[config.mk]
export PLATFORM = asap7
export DESIGN_NAME = doorlock_disp_ctrl
export DESIGN_NICKNAME = d
export VERILOG_FILES = /design/src/rtl/doorlock_disp_ctrl.sv
export SDC_FILE = /design/constraint.sdc
export NUM_CORES = 1
export LEC_CHECK = 0
export BUFFER_PORTS_ARGS = -buffer_cell BUFx2_ASAP7_75t_R
export CAP_MARGIN = 20
export CELL_PAD_IN_SITES_DETAIL_PLACEMENT = 0
export CELL_PAD_IN_SITES_GLOBAL_PLACEMENT = 1
export CORE_MARGIN = 2.5
export CORE_UTILIZATION = 40
export CORNER = TC
export CTS_BUF_LIST = BUFx8_ASAP7_75t_R
export DETAILED_ROUTE_END_ITERATION = 12
export GPL_TIMING_DRIVEN = 0
export PLACE_DENSITY = 0.78
export SLEW_MARGIN = 30
export SYNTH_ARGS = -nofsm -noshare
export SYNTH_HDL_FRONTEND = slang
export SYNTH_SLANG_ARGS = --single-unit
[constraint.sdc]
# times in ps, capacitances in fF
create_clock -name clk -period 410 [get_ports clk]
set_input_delay 0 -clock clk [delete_from_list [all_inputs] [get_ports clk]]
set_output_delay 0 -clock clk [all_outputs]
set_load 2 [all_outputs]
[src/rtl/doorlock_disp_ctrl.sv]
// Doorlock display controller: owns the four 7-segment digits (com5..com8)
// and arbitrates between the keypad entry buffer, timed OPEn/FAIL messages
// and the lockout pattern. Digits are scanned time-multiplexed.
//
// Input strobes (key_valid, key_clear, result_pass, result_fail) are
// single-cycle pulses with no back-pressure. They are acted on only in IDLE.
// In every other state they are dropped, not queued.
module doorlock_disp_ctrl #(
  parameter int SCAN_DIV    = 50000,
  parameter int MSG_CYCLES  = 50000000,
  parameter int MAX_FAIL    = 3,
  parameter int LOCK_CYCLES = 250000000
) (
  input  logic       clk,
  input  logic       rst,
  input  logic [3:0] key_digit,
  input  logic       key_valid,
  input  logic       key_clear,
  input  logic       result_pass,
  input  logic       result_fail,
  output logic       a,
  output logic       b,
  output logic       c,
  output logic       d,
  output logic       e,
  output logic       f,
  output logic       g,
  output logic       com5,
  output logic       com6,
  output logic       com7,
  output logic       com8,
  output logic       lockout,
  output logic [1:0] dbg_state,
  output logic [2:0] dbg_fail_count,
  output logic [2:0] dbg_entry_count
);

  localparam int TMAX = (MSG_CYCLES > LOCK_CYCLES) ? MSG_CYCLES : LOCK_CYCLES;
  localparam int TW   = $clog2(TMAX);
  localparam int DW   = $clog2(SCAN_DIV);

  localparam logic [TW-1:0] MSG_LOAD  = TW'(MSG_CYCLES - 1);
  localparam logic [TW-1:0] LOCK_LOAD = TW'(LOCK_CYCLES - 1);
  localparam logic [DW-1:0] DIV_LAST  = DW'(SCAN_DIV - 1);
  localparam logic [2:0]    FAIL_MAX  = 3'(MAX_FAIL);

  localparam logic [1:0] ST_IDLE = 2'b00;
  localparam logic [1:0] ST_OPEN = 2'b01;
  localparam logic [1:0] ST_FAIL = 2'b10;
  localparam logic [1:0] ST_LOCK = 2'b11;

  // Segment patterns, bit order {a,b,c,d,e,f,g}
  localparam logic [6:0] GL_O    = 7'b1111110;
  localparam logic [6:0] GL_P    = 7'b1100111;
  localparam logic [6:0] GL_E    = 7'b1001111;
  localparam logic [6:0] GL_N    = 7'b0010101;
  localparam logic [6:0] GL_F    = 7'b1000111;
  localparam logic [6:0] GL_A    = 7'b1110111;
  localparam logic [6:0] GL_I    = 7'b0110000;
  localparam logic [6:0] GL_L    = 7'b0001110;
  localparam logic [6:0] GL_DASH = 7'b0000001;

  logic [DW-1:0] div;
  logic [1:0]    idx;
  logic [1:0]    state;
  logic [TW-1:0] timer;
  logic [2:0]    entry_count;
  logic [2:0]    fail_count;
  logic [3:0]    digits [4];   // digits[0] is the newest entry
  logic [6:0]    glyph;
  logic [1:0]    slot;

  assign dbg_state       = state;
  assign dbg_fail_count  = fail_count;
  assign dbg_entry_count = entry_count;

  function automatic logic [6:0] digit_glyph(input logic [3:0] dig);
    case (dig)
      4'd0:    digit_glyph = 7'b1111110;
      4'd1:    digit_glyph = 7'b0110000;
      4'd2:    digit_glyph = 7'b1101101;
      4'd3:    digit_glyph = 7'b1111001;
      4'd4:    digit_glyph = 7'b0110011;
      4'd5:    digit_glyph = 7'b1011011;
      4'd6:    digit_glyph = 7'b1011111;
      4'd7:    digit_glyph = 7'b1110000;
      4'd8:    digit_glyph = 7'b1111111;
      4'd9:    digit_glyph = 7'b1111011;
      default: digit_glyph = 7'b0000000;
    endcase
  endfunction

  // Free-running scan divider and digit index, never reset by state changes
  always_ff @(posedge clk or negedge rst) begin
    if (!rst) begin
      div <= '0;
      idx <= 2'd0;
    end else if (div == DIV_LAST) begin
      div <= '0;
      idx <= idx + 2'd1;
    end else begin
      div <= div + DW'(1);
    end
  end

  // Mode FSM: entry buffer, message/lockout timers and failure counting
  always_ff @(posedge clk or negedge rst) begin
    if (!rst) begin
      state       <= ST_IDLE;
      timer       <= '0;
      entry_count <= 3'd0;
      fail_count  <= 3'd0;
      lockout     <= 1'b0;
      digits[0]   <= 4'd0;
      digits[1]   <= 4'd0;
      digits[2]   <= 4'd0;
      digits[3]   <= 4'd0;
    end else begin
      case (state)
        ST_IDLE: begin
          // Fail beats pass; a result beats any key activity
          if (result_fail) begin
            state       <= ST_FAIL;
            timer       <= MSG_LOAD;
            entry_count <= 3'd0;
            fail_count  <= (fail_count >= FAIL_MAX) ? fail_count : fail_count + 3'd1;
          end else if (result_pass) begin
            state       <= ST_OPEN;
            timer       <= MSG_LOAD;
            entry_count <= 3'd0;
            fail_count  <= 3'd0;
          end else if (key_clear) begin
            entry_count <= 3'd0;
          end else if (key_valid && (key_digit <= 4'd9) && (entry_count < 3'd4)) begin
            digits[3]   <= digits[2];
            digits[2]   <= digits[1];
            digits[1]   <= digits[0];
            digits[0]   <= key_digit;
            entry_count <= entry_count + 3'd1;
          end
        end
        ST_OPEN: begin
          if (timer == '0) state <= ST_IDLE;
          else             timer <= timer - TW'(1);
        end
        ST_FAIL: begin
          if (timer == '0) begin
            if (fail_count == FAIL_MAX) begin
              state   <= ST_LOCK;
              timer   <= LOCK_LOAD;
              lockout <= 1'b1;
            end else begin
              state <= ST_IDLE;
            end
          end else begin
            timer <= timer - TW'(1);
          end
        end
        default: begin
          if (timer == '0) begin
            state      <= ST_IDLE;
            fail_count <= 3'd0;
            lockout    <= 1'b0;
          end else begin
            timer <= timer - TW'(1);
          end
        end
      endcase
    end
  end

  // Glyph for the currently selected digit; entry buffer is right-aligned
  always_comb begin
    glyph = 7'b0000000;
    slot  = 2'd3 - idx;
    case (state)
      ST_IDLE: begin
        if ({1'b0, slot} < entry_count) glyph = digit_glyph(digits[slot]);
      end
      ST_OPEN: begin
        case (idx)
          2'd0:    glyph = GL_O;
          2'd1:    glyph = GL_P;
          2'd2:    glyph = GL_E;
          default: glyph = GL_N;
        endcase
      end
      ST_FAIL: begin
        case (idx)
          2'd0:    glyph = GL_F;
          2'd1:    glyph = GL_A;
          2'd2:    glyph = GL_I;
          default: glyph = GL_L;
        endcase
      end
      default: glyph = GL_DASH;
    endcase
  end

  // Segment and common lines registered together so they switch in the same cycle
  always_ff @(posedge clk or negedge rst) begin
    if (!rst) begin
      {a, b, c, d, e, f, g}      <= 7'b0000000;
      {com5, com6, com7, com8}   <= 4'b0000;
    end else begin
      {a, b, c, d, e, f, g}      <= glyph;
      {com5, com6, com7, com8}   <= 4'b1000 >> idx;
    end
  end

endmodule

==> results.py, run 1 <==
metrics = {
    "yosys": {
        "synth-seq-area-share": 0.460,
        "synth_top_area_share": 0.460,
        "avgSynthCellArea_sq_um": 0.147,
        "synth-seq-cells": 82,
        "synth.distinct_cells": 35,
        "netlist_instances": 461,
        "yosys_warnings": 1,
        "synth_top_area_cell": "DFFASRHQNx1",
        "synth_area_sq_um": 67.6,
        "synth_area_leaders": "DFFASRHQNx1 46%, AO21x1 4.9%, OAI21x1 4.7%",
    },
    "timing": {
        "rsz0062_at_grt": "false",
        "setup_viol": 0,
        "clock_skew_ps": 3.17,
        "tns_ps": 0,
        "worst_slew_pin_slew_ps": 110,
        "fin_crit_ps": 354,
        "period_share": 0.863,
        "layout_setup_ws_ps": 56.4,
        "max-slew-margin-rel": 0.656,
        "maxSlewViolCount": 0,
        "finalHoldViolCount": 0,
        "fmaxAchievable_mhz": 2830,
    },
    "finish": {
        "multi_input_area_sq_um": 32.9,
        "seq_area_sq_um": 31.1,
        "post-route-util": 0.488,
        "area_delta_synth_final_pct": 18.3,
        "drive_above_1_share": 0.303,
        "instances_no_fill": 697,
        "final_cell_mix": "82 x DFFASRHQNx1, 82 x TIEHIx1, 56 x BUFx2",
        "diodes": 0,
        "nNetsFinal": 608,
        "nFillCells": 857,
    },
    "run": {
        "timing.max_cap.violations": 0,
    },
    "place": {
        "pre_cts_slack_ps": 59.1,
        "io_buffer_count": 29,
        "place_hpwl_microns": 974,
        "dp.cells": 667,
        "gp_congestion": 0.534,
    },
    "detailed_routing": {
        "wl_microns": 1310,
        "drc": 0,
        "routed-via-count": 4682,
        "viasPerCell": 6.72,
        "wl_per_cell_microns": 1.89,
        "final_antenna_net_count": 0,
        "drt_pass1_iterations": 4,
        "drtIter0Drc": 104,
    },
    "clocking": {
        "post-cts-setup-buffer-count": 0,
        "cts.sinks": 82,
        "cts_resized": 0,
        "htreeDepth": 3,
        "cts_hold_buf": 14,
        "cts_tree": "done",
        "clockRootBuffer": "BUFx8",
        "numCtsBuffers": 9,
        "clk_pin_slew_worst_paths_ps": 17,
        "clock_latency_ps": 55,
        "cts.path.max_buffers": 2,
    },
    "setup_path": {
        "path_cells": "OR4x1 > OR5x1 > OR3x1 > OR3x1 > XOR2x2 > AND2x4",
        "startpoint_type": "register",
        "worstPathArrival_ps": 391,
        "worst_setup_path_end_kind": "register",
        "max_stage_delay_ps": 77,
        "required_ps": 447,
        "critPathKind": "register to register",
        "cpMaxStageDelayCell": "DFFASRHQNx1",
        "critPathMaxFanout": 5,
        "crit_top_cell": "OR3x1",
    },
    "global_routing": {
        "grt-ovfl-total": 0,
        "grt_max_degree": 37,
        "grt_pass1_vias": 4274,
        "grt_usage": 0.0504,
        "grt_first_pass_wirelength_microns": 2160,
    },
    "floorplan": {
        "initial_utilization": 0.413,
        "fp.dieArea_sq_um": 324,
        "coreArea_sq_um": 164,
        "io_pins": 30,
        "die_y_microns": 18.0,
        "rows": 47,
        "die_x_microns": 18.0,
    },
    "power": {
        "ir_drop_v": 0.00190,
        "power_w": 0.000477,
        "power_density_nw_per_um2": 5960,
        "p_leak_nw": 66.0,
    },
    "hold_path": {
        "hp-class": "input pin to register",
    },
    "outcome": {
        "status": "completed",
    },
}
-- cell usage after synthesis, drive strengths merged --
master	number
AOI22	1
XNOR2	7
AO221	5
OAI21	27
OA22	1
NOR2	10
OR2	14
AO32	7
AND5	3
OA211	12
AO222	1
AND2	36
BUF	18
NAND2	31
AND4	17
TIEHI	1
OR5	4
AOI21	17
MAJ	1
INV	45
NAND3	3
AO21	39
OR3	21
OA21	15
AOI211	1
OR4	4
AND3	24
XOR2	14
DFFASRHQN	82
-- critical path: cells and delay by family, from the launching register on --
kind | cells | cell delay, ps
xor+xnor | 1 | 37
flops | 1 | 77
simple gates | 5 | 222
-- registers in the layout (all words and copies together), names as in the netlist, 2 cells and up --
signal	cells
dbg_entry_count	3
dbg_fail_count	3
dbg_state	2
digits	16
div	16
idx	2
timer	28
-- metal layers --
metal  vias to the layer above  GRT usage  routed length (microns)
M1                        1794          -                        -
M2                        2658      0.124                      577
M3                         207     0.0938                      610
M4                          23     0.0128                       96
M5                           0     0.0155                       30
M6                           0          0                        0
M7                           -          0                        0
-- path summary, 6_finish.rpt --
check / startpoint / end / slack, ps / depth (start not counted)
min reg2reg: dbg_fail_count[1] / dbg_fail_count[1] / 57 / 1
max: div[0] / div[15] / 56 / 6
min in group asynchronous: rst / timer[23] / 6 / 5
max in group asynchronous: rst / b / 348 / 5
max reg2reg: div[0] / div[15] / 56 / 6
min: key_digit[3] / digits[15] / 2 / 4
-- cell families (layout without fill, tap and decap cells) --
family / after synthesis / count (layout) / share of synthesized area
and+or+nand+nor: 167 / 167 / 0.233
AOI/OAI and AO/OA: 126 / 126 / 0.202
DFF: 82 / 82 / 0.460
buffers and inverters: 63 / 124 / 0.0520
xor gates and xnor gates: 21 / 21 / 0.0498
adders and majority gates: 1 / 1 / 0.00194
other: 1 / 82 / 0.000647
-- where the power goes --
| part | internal, W | switching [W] |
|---|---|---|
| Combinational | 0.0000421 | 0.0000408 |
| Sequential | 0.000195 | 0.0000195 |
| Clock | 0.0000947 | 0.0000846 |
-- area by class of cell --
cell class / count / share of cell area
clock buffer: 11 / 0.0241
sequential: 82 / 0.389
inverter: 45 / 0.0246
timing repair buffer: 45 / 0.0476
clock inverter: 5 / 0.00420
multi-input combinational: 315 / 0.412
tap: 94 / 0.0343
buffer: 18 / 0.0193
tie: 82 / 0.0449
-- metrics by stage --
stage                     area [sq um]  hold WS, ps
after floorplan                   71.1        -21.2
after global placement            76.0         41.6
after detailed placement          76.6         13.6
after CTS                         79.9        0.138
after global routing              79.9         1.65
final                             79.9         2.07
Power figures use the tool's default switching activity.
==> run 2: changes to the inputs <==
Settings changed: CORE_ASPECT_RATIO from default to 1.1, CTS_CLUSTER_DIAMETER from default to 50.
==> run 2 against run 1 <==
Wire length down 0.76%; cell count rose by 0.43%; die area about the same; largest power group unchanged; clock power is essentially flat; largest cell class unchanged; register-to-register slack barely moved; critical path depth unchanged; sequential share of layout area about the same; critical path type unchanged; final area about the same; worst hold slack lost 0.24 ps.
==> results.py, run 2 (synthesized netlist as in run 1, its figures left out) <==
metrics = {
    "outcome": {
        "status": "completed",
    },
    "clocking": {
        "numCtsBuffers": 9,
        "htreeDepth": 3,
        "clockRootBuffer": "BUFx8",
        "post-cts-setup-buffer-count": 0,
        "clock_latency_ps": 54,
        "cts.path.max_buffers": 2,
        "cts_tree": "done",
        "clk_pin_slew_worst_paths_ps": 17,
        "cts_resized": 0,
        "cts.sinks": 82,
    },
    "setup_path": {
        "startpoint_type": "register",
        "critPathKind": "register to register",
        "path_cells": "OR4x1 > OR5x1 > OR3x1 > OR3x1 > XOR2x2 > AND2x4",
        "cpMaxStageDelayCell": "DFFASRHQNx1",
        "worstPathArrival_ps": 391,
        "required_ps": 448,
        "crit_top_cell": "OR3x1",
        "critPathMaxFanout": 5,
        "worst_setup_path_end_kind": "register",
        "max_stage_delay_ps": 77,
    },
    "detailed_routing": {
        "wl_microns": 1300,
        "viasPerCell": 6.70,
        "drt-m2-wl_microns": 522,
        "wl_per_cell_microns": 1.86,
        "drtIter0Drc": 84,
        "drc": 0,
        "routed-via-count": 4690,
        "final_antenna_net_count": 0,
        "drt_pass1_iterations": 3,
        "wl_m3_microns": 645,
        "m4WireLength_microns": 106,
    },
    "place": {
        "pre_cts_slack_ps": 59.1,
        "postPlaceCellArea_sq_um": 76.7,
        "dp.cells": 671,
        "io_buffer_count": 29,
        "place_hpwl_microns": 983,
        "gp_congestion": 0.526,
    },
    "floorplan": {
        "io_pins": 30,
        "die_x_microns": 17.4,
        "coreArea_sq_um": 163,
        "fp.dieArea_sq_um": 324,
        "die_y_microns": 18.6,
        "rows": 49,
        "initial_utilization": 0.415,
    },
    "timing": {
        "setup_viol": 0,
        "clock_skew_ps": 3.33,
        "tns_ps": 0,
        "max-slew-margin-rel": 0.661,
        "layout_setup_ws_ps": 56.9,
        "rsz0062_at_grt": "false",
        "period_share": 0.861,
        "maxSlewViolCount": 0,
        "fin_crit_ps": 353,
        "fmaxAchievable_mhz": 2830,
        "worst_slew_pin_slew_ps": 109,
        "finalHoldViolCount": 0,
    },
    "finish": {
        "area_delta_synth_final_pct": 18.3,
        "reg_top3": "timer x28, digits x16, div x16",
        "seq_area_sq_um": 31.1,
        "instances_no_fill": 700,
        "nFillCells": 857,
        "multi_input_area_sq_um": 32.9,
        "final_cell_mix": "82 x DFFASRHQNx1, 82 x TIEHIx1, 55 x BUFx2",
        "finalInstanceArea_sq_um": 80.0,
        "largest_register": "timer",
        "largest_register_ffs": 28,
        "nNetsFinal": 607,
        "drive_above_1_share": 0.301,
        "diodes": 0,
    },
    "power": {
        "switchingPower_w": 0.000145,
        "clkPwrFrac": 0.377,
        "power_density_nw_per_um2": 5970,
        "p_int_w": 0.000332,
        "p_seq_frac": 0.449,
        "p_leak_nw": 66.0,
        "switching_share": 0.304,
        "power_frac_comb": 0.174,
        "ir_drop_v": 0.00176,
    },
    "global_routing": {
        "grt_usage": 0.0497,
        "grt_first_pass_wirelength_microns": 2120,
        "grt-ovfl-total": 0,
        "grt_pass1_vias": 4279,
        "grt_max_degree": 31,
    },
    "hold_path": {
        "hp-class": "input pin to register",
    },
    "run": {
        "timing.max_cap.violations": 0,
    },
}
run 2: cell type report:
class,instances,share of cell area
timing repair buffer,44,0.0465
tie,82,0.0449
buffer,18,0.0193
clock inverter,5,0.00438
multi-input combinational,315,0.412
sequential,82,0.389
inverter,45,0.0246
clock buffer,11,0.0241
tap,98,0.0357
run 2: power groups by stage:
| stage | logic [W] | clock network (W) | registers, W |
|---|---|---|---|
| 2_1_floorplan | 0.0000633 | 0 | 0.000217 |
| 3_3_place_gp | 0.0000778 | 0 | 0.000219 |
| 3_5_place_dp | 0.0000807 | 0 | 0.000219 |
| 4_1_cts | 0.0000834 | 0.000182 | 0.000215 |
| 5_1_grt | 0.0000881 | 0.000189 | 0.000216 |
| 6_report | 0.0000832 | 0.000180 | 0.000214 |
run 2: layer usage:
layer / GRT usage / part of all wire
M7: 0 / 0
M6: 0 / 0
M5: 0.0172 / 0.024
M4: 0.0101 / 0.081
M3: 0.0987 / 0.49
M2: 0.115 / 0.40
run 2: through the flow:
stage,power (W),utilization,hold slack (ps)
global placement,0.000297,0.467,41.7
global route,0.000493,0.491,0.109
finish,0.000478,0.491,1.83
CTS,0.000480,0.491,0.0212
detailed placement,0.000300,0.471,11.2
floorplan,0.000280,-,-21.2
run 2: timing repair:
action | CTS | global route
setup endpoints to repair | 0 | 0
hold endpoints to repair | 81 | 0
hold buffers | 13 | 0
run 2: path summary, 6_finish.rpt:
path / startpoint / end / slack, ps / depth (start not counted)
min in group asynchronous: rst / timer[2] / 7 / 5
setup reg to reg: div[0] / div[15] / 57 / 6
max in group asynchronous: rst / digits[10] / 347 / 5
hold / removal: key_digit[3] / digits[15] / 2 / 4
hold reg to reg: dbg_fail_count[1] / dbg_fail_count[1] / 57 / 1
setup / recovery: div[0] / div[15] / 57 / 6
run 2: worst max-delay path, delay by kind of cell, from the launching register on:
family | cells | cell delay [ps]
DFF | 1 | 77
and+or+nand+nor | 5 | 222
xor gates and xnor gates | 1 | 37
==> run 3: changes to the inputs <==
Settings changed: CORE_UTILIZATION 40 to 45, PLACE_DENSITY 0.78 to default, PLACE_DENSITY_LB_ADDON from default to 0.25.
==> run 3 against run 2 <==
Critical path depth unchanged; sequential power hardly changed; clock skew grew 1.2 ps; sequential share of layout area up 0.20 points; largest power group unchanged; non-clock buffer count unchanged; wire length rose by 2.3%; via count grew 1.6%; final area is 0.51% lower; combinational power decreased by 0.8%; flip-flop and latch count is the same; register-to-register slack is essentially flat; core utilization rose by 6.1 points.
==> results.py, run 3 (synthesized netlist as in run 1, its figures left out) <==
metrics = {
    "clocking": {
        "clockRootBuffer": "BUFx8",
        "cts_tree": "done",
        "htreeDepth": 3,
        "clk_pin_slew_worst_paths_ps": 17,
        "post-cts-setup-buffer-count": 0,
        "cts.sinks": 82,
        "numCtsBuffers": 9,
        "clock_latency_ps": 55,
        "cts.path.max_buffers": 2,
    },
    "setup_path": {
        "crit_top_cell": "OR3x1",
        "required_ps": 447,
        "worst_setup_path_end_kind": "register",
        "critPathKind": "register to register",
        "cp_top_family": "simple AND/OR/NAND/NOR gates",
        "path_buf_inv": 0,
        "ff2ff_setup_slack_ps": 57,
        "max_stage_delay_ps": 76,
        "path_cells": "OR4x1 > OR5x1 > OR3x1 > OR3x1 > XOR2x2 > AND2x4",
        "cpMaxStageDelayCell": "DFFASRHQNx1",
        "startpoint_type": "register",
        "worstPathArrival_ps": 390,
        "critPathMaxFanout": 5,
    },
    "detailed_routing": {
        "wl_microns": 1330,
        "wl_per_cell_microns": 1.92,
        "drtIter0Drc": 150,
        "final_antenna_net_count": 0,
        "wl_m3_microns": 660,
        "viasPerCell": 6.86,
        "drt_pass1_iterations": 3,
        "drt-m2-wl_microns": 534,
        "routed-via-count": 4763,
        "m4WireLength_microns": 115,
        "drc": 0,
    },
    "place": {
        "io_buffer_count": 29,
        "gp_congestion": 0.547,
        "postPlaceCellArea_sq_um": 76.6,
        "place_hpwl_microns": 985,
        "pre_cts_slack_ps": 59.1,
    },
    "floorplan": {
        "initial_utilization": 0.469,
        "fp.dieArea_sq_um": 298,
        "io_pins": 30,
        "die_x_microns": 16.7,
        "rows": 46,
        "die_y_microns": 17.9,
        "coreArea_sq_um": 144,
    },
    "hold_path": {
        "hp-class": "input pin to register",
    },
    "finish": {
        "reg_top3": "timer x28, digits x16, div x16",
        "drive_above_1_share": 0.299,
        "nNetsFinal": 607,
        "largest_register_ffs": 28,
        "diodes": 0,
        "final_cell_mix": "82 x DFFASRHQNx1, 82 x TIEHIx1, 55 x BUFx2",
        "finalInstanceArea_sq_um": 79.5,
        "area_delta_synth_final_pct": 17.7,
        "largest_register": "timer",
    },
    "power": {
        "ir_drop_v": 0.00189,
        "power_density_nw_per_um2": 5820,
        "power_w": 0.000463,
        "p_leak_nw": 65.6,
    },
    "global_routing": {
        "grt_max_degree": 33,
        "grt_first_pass_wirelength_microns": 2180,
        "grt_usage": 0.0549,
        "grt_pass1_vias": 4309,
        "grt-ovfl-total": 0,
    },
    "timing": {
        "worst_slew_pin_slew_ps": 119,
        "setup_viol": 0,
        "layout_setup_ws_ps": 56.7,
        "tns_ps": 0,
        "rsz0062_at_grt": "false",
        "period_share": 0.862,
        "max-slew-margin-rel": 0.628,
        "fmaxAchievable_mhz": 2830,
        "clock_skew_ps": 4.57,
        "maxSlewViolCount": 0,
        "finalHoldViolCount": 0,
        "fin_crit_ps": 353,
    },
    "outcome": {
        "status": "completed",
    },
    "run": {
        "timing.max_cap.violations": 0,
    },
}
-- run 3: cell count changes in the layout (fill, tap and decap cells not counted), sizes merged --
cell  before  now
INV       50   52
BUF       73   71
-- run 3: final timing paths --
kind	from	endpoint	cells past startpoint
worst min-delay path	key_digit[3]	digits[15]	4
worst min register to register	dbg_fail_count[1]	dbg_fail_count[1]	1
min in group asynchronous	rst	com8	5
worst max-delay path	div[0]	div[15]	6
worst max register to register	div[0]	div[15]	6
max in group asynchronous	rst	timer[22]	5
-- run 3: timing repair --
action | in CTS | in global routing
hold buffers | 13 | 0
gates resized for setup | 0 | 0
hold endpoints to repair | 51 | 0
-- run 3: final cells by class --
| class | instances | area (sq um) |
|---|---|---|
| sequential | 82 | 31.1 |
| inverter | 45 | 1.97 |
| tie | 82 | 3.59 |
| clock inverter | 7 | 0.452 |
| fill | 801 | 64.6 |
| tap | 92 | 2.68 |
| multi-input combinational | 315 | 32.9 |
| buffer | 18 | 1.55 |
| clock buffer | 9 | 1.57 |
| timing repair buffer | 44 | 3.73 |
-- run 3: worst reg2reg max path: stages (launching register included) --
cell         delay (ps)
DFFASRHQNx1          76
OR4x1                59
OR5x1                64
OR3x1                45
OR3x1                38
XOR2x2               36
AND2x4               18
-- run 3: layer usage --
layer  vias up  GRT usage  part of all wire
M1        1792          -                 -
M2        2702      0.128              0.40
M3         240      0.109              0.49
M4          29     0.0158             0.086
M5           0     0.0141             0.017
M6           0          0                 0
M7           -          0                 0
-- run 3: stage by stage --
stage	std cells	hold slack [ps]	utilization
global placement	663	41.4	0.526
detailed placement	665	16.2	0.531
floorplan	542	-21.2	-
CTS	694	0.197	0.552
finish	694	3.09	0.552
global route	694	0.316	0.552
-- run 3: report_power, final --
group	switching, W	internal, W
Combinational	0.0000406	0.0000419
Sequential	0.0000198	0.000195
Clock	0.0000854	0.0000801
Total	0.000146	0.000317
